===== config.mk =====
export PLATFORM = asap7
export DESIGN_NAME = pc_sequencer
export DESIGN_NICKNAME = d
export VERILOG_FILES = /design/src/rtl/pc_seq_pkg.sv /design/src/rtl/pc_return_stack.sv /design/src/rtl/pc_sequencer.sv
export SDC_FILE = /design/constraint.sdc
export NUM_CORES = 1
export LEC_CHECK = 0
export ABC_AREA = 1
export BUFFER_PORTS_ARGS = -buffer_cell BUFx4_ASAP7_75t_R
export CAP_MARGIN = 20
export CORE_UTILIZATION = 55
export CORNER = TC
export CTS_CLUSTER_SIZE = 16
export DETAILED_ROUTE_END_ITERATION = 6
export PLACE_DENSITY = 0.75
export SLEW_MARGIN = 20
export SYNTH_ARGS = -nofsm -noshare
export SYNTH_HDL_FRONTEND = slang
export SYNTH_HIERARCHICAL = 1
export SYNTH_MINIMUM_KEEP_SIZE = 0
export SYNTH_SLANG_ARGS = --single-unit

===== constraint.sdc =====
# times in ps, capacitances in fF
create_clock -name clk -period 1240 [get_ports clk]
set_input_delay 248 -clock clk [delete_from_list [all_inputs] [get_ports clk]]
set_output_delay 248 -clock clk [all_outputs]
set_load 1 [all_outputs]

===== src/rtl/pc_seq_pkg.sv =====
// Shared definitions for the program-counter sequencer: state encoding,
// reset-time constants and the stack occupancy width helper.
package pc_seq_pkg;

    typedef enum logic {
        ST_RUN    = 1'b0,
        ST_HALTED = 1'b1
    } seq_state_t;

    localparam logic [15:0] INT_VECTOR_DEFAULT = 16'h0010;
    localparam int unsigned INSN_BYTES         = 2;

    // Occupancy counter must represent 0..depth inclusive.
    function automatic int unsigned count_width(input int unsigned depth);
        return $clog2(depth) + 1;
    endfunction

endpackage


===== src/rtl/pc_return_stack.sv =====
// LIFO return-address stack; pushes when full and pops when empty are ignored
// here, with the error reporting left to the caller.
module pc_return_stack
    import pc_seq_pkg::*;
#(
    parameter int unsigned DEPTH = 4,
    parameter int unsigned W     = 16
) (
    input  logic                           clk,
    input  logic                           reset,
    input  logic                           push,
    input  logic                           pop,
    input  logic [W-1:0]                   push_data,
    output logic [W-1:0]                   top,
    output logic [count_width(DEPTH)-1:0]  count,
    output logic                           full,
    output logic                           empty
);

    localparam int unsigned CW = count_width(DEPTH);
    localparam int unsigned AW = $clog2(DEPTH);

    logic [W-1:0]  mem [DEPTH];
    logic [AW-1:0] wr_idx;
    logic [AW-1:0] top_idx;

    assign wr_idx  = count[AW-1:0];
    assign top_idx = AW'(count - CW'(1));
    assign full    = (count == CW'(DEPTH));
    assign empty   = (count == '0);
    assign top     = mem[top_idx];

    always_ff @(posedge clk) begin
        if (reset) begin
            count <= '0;
        end else if (push && !full) begin
            count <= count + CW'(1);
        end else if (pop && !empty) begin
            count <= count - CW'(1);
        end
    end

    // Contents need no reset; only the occupancy count is architectural.
    always_ff @(posedge clk) begin
        if (push && !full) begin
            mem[wr_idx] <= push_data;
        end
    end

endmodule


===== src/rtl/pc_sequencer.sv =====
// Program counter sequencer with branch/jump/call/return, halt, and a single
// level of interrupt entry using the shared return-address stack.
module pc_sequencer
    import pc_seq_pkg::*;
#(
    parameter int unsigned PC_W        = 16,
    parameter int unsigned BR_IMM_W    = 6,
    parameter int unsigned J_IMM_W     = 12,
    parameter int unsigned STACK_DEPTH = 4,
    parameter logic [15:0] INT_VECTOR  = INT_VECTOR_DEFAULT
) (
    input  logic                                  clk,
    input  logic                                  reset,
    input  logic                                  clk_en,
    input  logic                                  branch_taken,
    input  logic [BR_IMM_W-1:0]                   branch_immediate,
    input  logic                                  jump_taken,
    input  logic                                  jump_link,
    input  logic [J_IMM_W-1:0]                    jump_immediate,
    input  logic                                  return_cmd,
    input  logic                                  halt_cmd,
    input  logic                                  int_enable_cmd,
    input  logic                                  int_disable_cmd,
    input  logic                                  int_req,
    output logic [PC_W-1:0]                       pc,
    output logic                                  halted,
    output logic                                  int_active,
    output logic                                  int_en,
    output logic [count_width(STACK_DEPTH)-1:0]   stack_count,
    output logic                                  stack_overflow,
    output logic                                  stack_underflow
);

    localparam logic [PC_W-1:0] INT_PC = PC_W'(INT_VECTOR);

    seq_state_t      state, state_n;
    logic [PC_W-1:0] pc_n;
    logic            int_en_n, int_active_n;
    logic            ovf_n, unf_n;

    logic [PC_W-1:0] seq;
    logic [PC_W-1:0] br_sext, j_sext;
    logic [PC_W-1:0] br_target, j_target;
    logic            irq;

    logic            push, pop;
    logic [PC_W-1:0] top;
    logic            full, empty;

    assign seq       = pc + PC_W'(INSN_BYTES);
    assign br_sext   = PC_W'($signed(branch_immediate));
    assign j_sext    = PC_W'($signed(jump_immediate));
    assign br_target = seq + {br_sext[PC_W-2:0], 1'b0};
    assign j_target  = seq + {j_sext[PC_W-2:0], 1'b0};
    assign irq       = int_req & int_en & ~int_active;
    assign halted    = (state == ST_HALTED);

    pc_return_stack #(
        .DEPTH (STACK_DEPTH),
        .W     (PC_W)
    ) u_stack (
        .clk       (clk),
        .reset     (reset),
        .push      (push),
        .pop       (pop),
        .push_data (seq),
        .top       (top),
        .count     (stack_count),
        .full      (full),
        .empty     (empty)
    );

    always_ff @(posedge clk) begin
        if (reset) begin
            state           <= ST_RUN;
            pc              <= '0;
            int_en          <= 1'b0;
            int_active      <= 1'b0;
            stack_overflow  <= 1'b0;
            stack_underflow <= 1'b0;
        end else begin
            state           <= state_n;
            pc              <= pc_n;
            int_en          <= int_en_n;
            int_active      <= int_active_n;
            stack_overflow  <= ovf_n;
            stack_underflow <= unf_n;
        end
    end

    always_comb begin
        state_n      = state;
        pc_n         = pc;
        int_en_n     = int_en;
        int_active_n = int_active;
        ovf_n        = stack_overflow;
        unf_n        = stack_underflow;
        push         = 1'b0;
        pop          = 1'b0;

        if (clk_en) begin
            if (irq) begin
                // Entry from HALTED pushes pc+2 too, which equals seq.
                push         = 1'b1;
                pc_n         = INT_PC;
                int_active_n = 1'b1;
                int_en_n     = 1'b0;
                state_n      = ST_RUN;
            end else if (state == ST_RUN) begin
                if (return_cmd) begin
                    if (empty) begin
                        pc_n  = seq;
                        unf_n = 1'b1;
                    end else begin
                        pc_n = top;
                        pop  = 1'b1;
                        if (int_active) begin
                            int_active_n = 1'b0;
                            int_en_n     = 1'b1;
                        end
                    end
                end else if (jump_taken) begin
                    pc_n = j_target;
                    push = jump_link;
                end else if (branch_taken) begin
                    pc_n = br_target;
                end else if (halt_cmd) begin
                    state_n = ST_HALTED;
                end else begin
                    pc_n = seq;
                end

                // Explicit enable/disable commands take precedence over the
                // enable restored by a handler return in the same cycle.
                if (int_disable_cmd) begin
                    int_en_n = 1'b0;
                end else if (int_enable_cmd) begin
                    int_en_n = 1'b1;
                end
            end

            if (push && full) begin
                ovf_n = 1'b1;
            end
        end
    end

endmodule


# After elaboration in Yosys (flattened, before gate mapping)
# Memory sizes are Yosys's and may differ from the RTL's.
# Cells that the tools add are included.
[op_classes] n_addsub=5 bitwise_logic=5 mux=39 n_eq_ne=5 reduce_logical=15
[op_table] cell="$mux W16" count=7
[op_table] cell="$add A16 B16 Y16" count=2
[op_table] cell="$mux W1" count=30
[op_table] cell="$add A16 B2 Y16 const B" count=1
[op_table] cell="$reduce_and A5 Y1" count=2
[op_table] cell="$reduce_bool A4 Y1" count=2
[op_table] cell="$mux W3" count=2
[op_table] cell="$ne A5 B4 Y1 const B" count=1
[op_table] cell="$ne A4 B4 Y1 const B" count=1
[op_table] cell="$reduce_and A4 Y1" count=1
[op_table] cell="$reduce_bool A2 Y1" count=2
[op_table] cell="$add A3 B1 Y3 const B" count=1
[op_table] cell="$eq A3 B3 Y1 const B" count=1
[op_table] cell="$logic_and A1 B1 Y1" count=3
[op_table] cell="$logic_not A3 Y1" count=1
[op_table] cell="$not A1 Y1" count=3
[op_table] cell="$reduce_and A3 Y1" count=1
[op_table] cell="$sub A3 B1 Y3 const B" count=1
[op_table] cell="$and A1 B1 Y1" count=2
[op_table] cell="$logic_not A1 Y1" count=2
[op_table] cell="$ne A2 B1 Y1 const B" count=1
[op_table] cell="$ne A2 B2 Y1 const B" count=1
[op_table] cell="$reduce_and A2 Y1" count=1
[totals] word_cells=77 register_bits=24 ram_bits=64 memories=1
[memory_table] name="u_stack.mem" depth=4 word_bits=16 read_ports=1 rd_clocked_by_memory_dff=0 wr=1 line_no="pc_return_stack.sv:23" text="logic [W-1:0] mem [DEPTH];"

# Logic depth before layout (Yosys ltp)
# Gate-level depths: netlist of run 1.
[logic_depth] ltp_word=9 depth_mapped=18 mapped_depth_nobuf=17

# Hierarchy
# Netlist of run 1, hierarchy kept.
[modules_own_cells] module="pc_sequencer" cells_per_inst=537 instances=1 area_per_inst_um2=56.250
[modules_own_cells] module="pc_return_stack" cells_per_inst=343 instances=1 area_per_inst_um2=44.440

# Least setup slack after synthesis of run 1
# OpenSTA, ideal clock, no wires.
[synth_timing] path_type="input port to flip-flop" start="input branch_immediate[5]" end="register pc[14]" path_slack_ps=697.5 path_buffers=2 t_arrival_ps=522.3 required_time_ps=1219.8 stages=14 setup_time_ps=20.2 path_cell_list="BUFx2 > INVx1 > BUFx2 > NAND3x1 > NAND2x1 > NOR2x1 > NAND2x1 > AND2x2 > INVx1 > OAI21x1 > AOI21x1 > OAI21x1 > AOI21x1 > OAI21x1"
[synth_via] elab_chain_len=6
[synth_lines] item="start, declared" line_no="pc_sequencer.sv:16" text="input logic [BR_IMM_W-1:0] branch_immediate,"
[synth_lines] item="$add A16 B16 Y16" line_no="pc_sequencer.sv:53" text="assign br_target = seq + {br_sext[PC_W-2:0], 1'b0};"
[synth_lines] item="$mux W16" line_no="pc_sequencer.sv:125" text="end else if (branch_taken) begin"
[synth_lines] item="$mux W16" line_no="pc_sequencer.sv:122" text="end else if (jump_taken) begin"
[synth_lines] item="$mux W16" line_no="pc_sequencer.sv:110" text="if (return_cmd) begin"
[synth_lines] item="$mux W16" line_no="pc_sequencer.sv:109" text="end else if (state == ST_RUN) begin"
[synth_lines] item="$mux W16" line_no="pc_sequencer.sv:102" text="if (irq) begin"
[synth_lines] item="end signal, assigned" line_no="pc_sequencer.sv:83" text="pc <= pc_n;"
[synth_lines] item="end, declared" line_no="pc_sequencer.sv:25" text="output logic [PC_W-1:0] pc,"
# No other way between the ends. The select of a mux whose other input is x is not followed.
# A chain may end at the register's enable or synchronous reset.

# Final worst setup path of run 1
[layout_timing] start="input jump_taken" end="memory u_stack.mem[3][10]"
[layout_via] elab_chain_len=9
[layout_lines] item="start, declared" line_no="pc_sequencer.sv:17" text="input logic jump_taken,"
[layout_lines] item="$mux W1" line_no="pc_sequencer.sv:122"
[layout_lines] item="$mux W1" line_no="pc_sequencer.sv:110"
[layout_lines] item="$mux W1" line_no="pc_sequencer.sv:109"
[layout_lines] item="$mux W1" line_no="pc_sequencer.sv:102"
[layout_lines] item="$mux W1 (2 in series)" line_no="pc_sequencer.sv:101" text="if (clk_en) begin"
[layout_lines] item="$logic_and A1 B1 Y1" line_no="pc_return_stack.sv:45" text="if (push && !full) begin"
[layout_lines] item="$mux W1" line_no="pc_return_stack.sv:45"
[layout_lines] item="$mux W1 (implied by the code)" line_no="pc_return_stack.sv:46" text="mem[wr_idx] <= push_data;"
[layout_lines] item="end, declared" line_no="pc_return_stack.sv:23"
# No other way between the ends. The select of a mux whose other input is x is not followed.

==> results of run 1 <==
layer usage:
metal / share of wire (%) / GRT usage (%) / up-vias
M1: - / - / 2922
M2: 40 / 24.5 / 3913
M3: 48 / 20.6 / 368
M4: 9.2 / 2.41 / 49
M5: 2.4 / 2.32 / 0
M6: 0 / 0 / 0
M7: 0 / 0 / -
through the flow:
stage / cell area (um2) / setup slack, ps / power (mW) / instances
2_1_floorplan: 101 / 698 / 0.219 / 880
3_3_place_gp: 106 / 628 / 0.231 / 993
3_5_place_dp: 106 / 622 / 0.232 / 993
4_1_cts: 108 / 693 / 0.297 / 1009
5_1_grt: 108 / 676 / 0.305 / 1009
6_report: 108 / 690 / 0.297 / 1009
area by class of cell:
type / instances / area [um2]
clock buffer: 12 / 2.00
clock inverter: 4 / 0.642
fill: 1022 / 70.5
inverter: 133 / 5.93
multi-input combinational: 620 / 65.6
sequential: 88 / 25.7
tap: 98 / 2.86
timing repair buffer: 54 / 5.48
power breakdown:
part           switching, mW  internal (mW)  total (mW)
Combinational         0.0553         0.0500       0.105
Clock                 0.0331         0.0347      0.0678
Sequential            0.0128          0.111       0.124
cells in the mapped netlist, types with 10 or more instances:
library cell  number  share of area [%]
NAND2x2           10                1.4
OA21x2            27                2.7
OAI22x1           11                1.6
AND3x1            31                2.7
AOI21x1           51                5.9
AO22x1            10                1.3
NAND3x1           14                2.2
AO32x1            10                1.2
NOR2x1           118                 10
BUFx2             21                1.5
AO21x1           107                9.3
AND2x2            23                2.0
NAND2x1           78                6.8
XOR2x2            30                4.8
INVx1            126                5.5
OAI21x1           46                5.3
DFFHQNx1          88                 25
path summary, 6_finish.rpt:
path                         to
max          u_stack/mem[3][10]
min reg2reg               pc[8]
max reg2reg              pc[15]
min                       pc[8]
registers in the layout, indices dropped and copies added (netlist names):
signal / flops
int_active: 1
stack_overflow: 1
pc: 16
u_stack/mem: 64
halted: 1
stack_underflow: 1
u_stack/count: 3
int_en: 1
critical path: stages:
cell and delay [ps]:
BUFx4 39, INVx2 32, NOR2x1 15, AO32x1 83, AND3x1 79, BUFx3 59, NOR2x1 19, AO21x1 24
cells by family (layout without fill, tap and decap cells):
logic type,Yosys count,after routing,synth area share (%)
AO/OA/AOI/OAI,278,278,29.6
buffers and inverters,172,203,9.40
AND/OR/NAND/NOR,301,301,29.0
XOR/XNOR,35,35,5.59
flip-flops,88,88,25.5
adder cells (fa/ha/maj),6,6,0.999
==> flow_summary.yaml, run 1 <==
floorplanning:
  start_util_pct: 56.4
  core_area_um2: 179
  dieHeight_um: 15.5
  dieWidth_um: 15.5
  die_area_um2: 241
  ios: 53
  rows: 49
power_and_ir_drop:
  peakVddDrop_mv: 0.718
  power_density_nw_per_um2: 2740
  p_leak_nw: 93.1
sta:
  drv_slew: 0
  fmax_ghz: 1.82
  min_period_ps: 550
  hold_viol_final: 0
  worst_pin_slew_ps: 160
  slew_headroom_pct: 49.9
  rsz0062_at_grt: "no"
  fin_skew_ps: 4.91
  hold_ws_ps: 59.3
  setup_viol: 0
  fin_setup_tns_ps: 0
  fin_crit_sh_pct: 44.4
global_routing:
  grt_pass1_wl_mm: 3.24
  track_usage_pct: 10.3
  overflow: 0
  grt_pass1_vias: 6660
  grt_max_degree: 33
logic_synthesis:
  synth_nets: 912
  synth_warnings: 33
  synth-async-reset-ratio_pct: 0
  seq_area_frac_synth_pct: 25.5
  syn_area_um2: 101
  synthCells: 880
  ys_types: 41
  ys_seq_elements: 88
  avgSynthCellArea_um2: 0.114
  synthFlopType: "DFFHQNx1"
detailed_routing:
  wl_per_cell_um: 1.99
  vias: 7252
  first_pass_iters: 4
  wl_m3_um: 966
  drt-vias-per-instance: 7.19
  drt_iter0_drc: 162
  drcViolationCount: 0
  wl_m4_um: 185
  final_antenna_net_count: 0
  drt-m2-wl_um: 804
  routed_wl_mm: 2.01
cts:
  cts_resized: 0
  clk_latency_ps: 67
  postCtsSetupBuffers: 0
  clk_pin_slew_ps: 30
  postCtsHoldBufs: 0
  htreeDepth: 3
  cts.sinks: 88
  cts_buffers: 9
  cts_tree: "done"
  cts.path.max_buffers: 2
  cts_root_buf: "BUFx4"
layout:
  final_layout_size_suffix_gt1_share_pct: 21.5
  fin_util_pct: 60.5
  fin_nets: 938
  syn_to_final_growth_pct: 7.40
  layout_common_cells: "126 x INVx1, 118 x NOR2x1, 107 x AO21x1"
  final_common_cell: "INVx1"
  num_antenna_cells: 0
worst_setup_path:
  regToRegStartpoint: "pc[1]"
  arrival_ps: 612
  cp-startpoint: "jump_taken"
  worstSetupPathType: "input pin to register"
  reg2regPathDepth: 16
  reg2reg_slack_ps: 714
  startpoint_type: "input pin"
  cp-end-kind: "register"
  crit_fanout: 24
  required_ps: 1302
placed_design:
  port_buffers: 52
  place_hpwl_mm: 1.52
  globalplace.congestion: 0.582
status:
  status: "finished clean"
min_path:
  hp-class: "register to register"
  min_from: "pc[8]"
  hold_path_depth: 1
flow_run:
  cap_violations: 0
No activity file was read; power rests on OpenSTA's default activity.
==> run 2, diff against run 1 <==
==> constraint.sdc (replaced) <==
# times in ps, capacitances in fF
create_clock -name clk -period 514 [get_ports clk]
set_input_delay 102.8 -clock clk [delete_from_list [all_inputs] [get_ports clk]]
set_output_delay 102.8 -clock clk [all_outputs]
set_load 1 [all_outputs]
==> flow_summary.yaml, run 2 (synthesis results as in run 1) <==
status:
  status: "finished clean"
sta:
  fin_skew_ps: 5.83
  fmax_ghz: 2.06
  rsz0062_at_grt: "no"
  hold_viol_final: 0
  fin_setup_tns_ps: 0
  fin_crit_sh_pct: 94.6
  worst_pin_slew_ps: 132
  hold_ws_ps: 53.9
  slew_headroom_pct: 58.7
  drv_slew: 0
  setup_viol: 0
  setup_slack_ps: 27.8
  min_period_ps: 486
cts:
  postCtsSetupBuffers: 0
  cts_resized: 0
  htreeDepth: 3
  cts.path.max_buffers: 2
  cts_tree: "done"
  clk_pin_slew_ps: 29
  cts_buffers: 9
  postCtsHoldBufs: 0
  clk_latency_ps: 67
  cts.sinks: 88
  cts_root_buf: "BUFx4"
global_routing:
  grt_pass1_vias: 6805
  overflow: 0
  grt_max_degree: 33
  grt_pass1_wl_mm: 3.27
  track_usage_pct: 10.4
power_and_ir_drop:
  p_seq_share_pct: 43.8
  p_total_mw: 0.680
  p_int_mw: 0.444
  p_leak_nw: 93.4
  power_frac_clock_pct: 18.7
  swShare_pct: 34.7
  peakVddDrop_mv: 1.81
  power_density_nw_per_um2: 6300
  comb_power_share_pct: 37.5
  switchingPower_mw: 0.236
detailed_routing:
  first_pass_iters: 4
  wl_per_cell_um: 2.00
  drt_iter0_drc: 174
  routed_wl_mm: 2.03
  final_antenna_net_count: 0
  vias: 7278
  drt-vias-per-instance: 7.16
  drcViolationCount: 0
layout:
  fin_area_um2: 108
  largest_register: "u_stack/mem"
  largest_register_ffs: 64
  final_common_cell: "INVx1"
  regArea_um2: 25.7
  layout_common_cells: "126 x INVx1, 118 x NOR2x1, 107 x AO21x1"
  finalNonFillerCells: 1017
  final_layout_size_suffix_gt1_share_pct: 22.2
  fin_util_pct: 60.5
  fillCellCount: 1019
  reg_top3: "u_stack/mem: 64 flops, pc: 16 flops, u_stack/count: 3 flops"
  syn_to_final_growth_pct: 7.33
  num_antenna_cells: 0
  multi_input_area_um2: 65.6
  fin_nets: 946
worst_setup_path:
  arrival_ps: 537
  required_ps: 565
  cp-end-kind: "register"
  crit_chain: "NOR2x2 -> NAND2x2 -> NOR2x2 -> AOI21x1 -> NOR2x1 -> XOR2x2 -> NOR2x1 -> INVx1 -> NOR2x1 -> INVx2 -> NOR2x1 -> OAI21x1 -> AOI21x1 -> OAI21x1 -> AOI21x1 -> OAI21x1"
  critical-path-top-delay-family: "simple AND/OR/NAND/NOR gates"
  critPathMaxStageDelay_ps: 86
  worstSetupPathType: "register to register"
  startpoint_type: "register"
  cpMostUsedCell: "NOR2x1"
  crit_fanout: 10
  critPathBufInv: 2
  slowest_stage: "DFFHQNx1"
placed_design:
  place_ws_ps: 37.6
  placed_cell_area_um2: 106
  globalplace.congestion: 0.562
  dp.cells: 1001
  place_hpwl_mm: 1.54
  port_buffers: 52
floorplanning:
  die_area_um2: 241
  core_area_um2: 179
  dieHeight_um: 15.5
  rows: 49
  start_util_pct: 56.4
  dieWidth_um: 15.5
  ios: 53
min_path:
  hp-class: "input pin to register"
flow_run:
  cap_violations: 0
## run 2: cell types whose count changed in the layout (fill, tap and decap cells not counted), sizes merged
| cell | before | now |
|---|---|---|
| CKINVDC | 1 | 0 |
| BUF | 66 | 75 |
## run 2: path summary, 6_finish.rpt
kind | startpoint | endpoint | slack (ps) | cells past startpoint
worst max register to register | pc[1] | pc[15] | 28 | 16
worst max-delay path | pc[1] | pc[15] | 28 | 16
worst min-delay path | reset | u_stack/count[1] | 54 | 2
worst min register to register | pc[8] | pc[8] | 59 | 1
## run 2: cell type report
cell class | instances | area share, %
Clock buffer | 13 | 1.36
Clock inverter | 3 | 0.256
Inverter | 133 | 5.49
Multi-Input combinational cell | 620 | 60.7
Sequential cell | 88 | 23.7
Tap cell | 98 | 2.64
Timing Repair Buffer | 62 | 5.83
## run 2: per-layer routing
layer	routed length (um)	track usage, %
M2	811	24.7
M3	966	20.6
M4	197	2.59
M5	57	2.52
M6	0	0
M7	0	0
## run 2: power by group through the flow
| stage | Clock [mW] | Combinational (mW) | Sequential (mW) |
|---|---|---|---|
| floorplan | 0 | 0.224 | 0.304 |
| detailed placement | 0 | 0.254 | 0.307 |
| finish | 0.127 | 0.255 | 0.298 |
| global placement | 0 | 0.253 | 0.306 |
| global route | 0.133 | 0.269 | 0.300 |
| CTS | 0.127 | 0.255 | 0.298 |
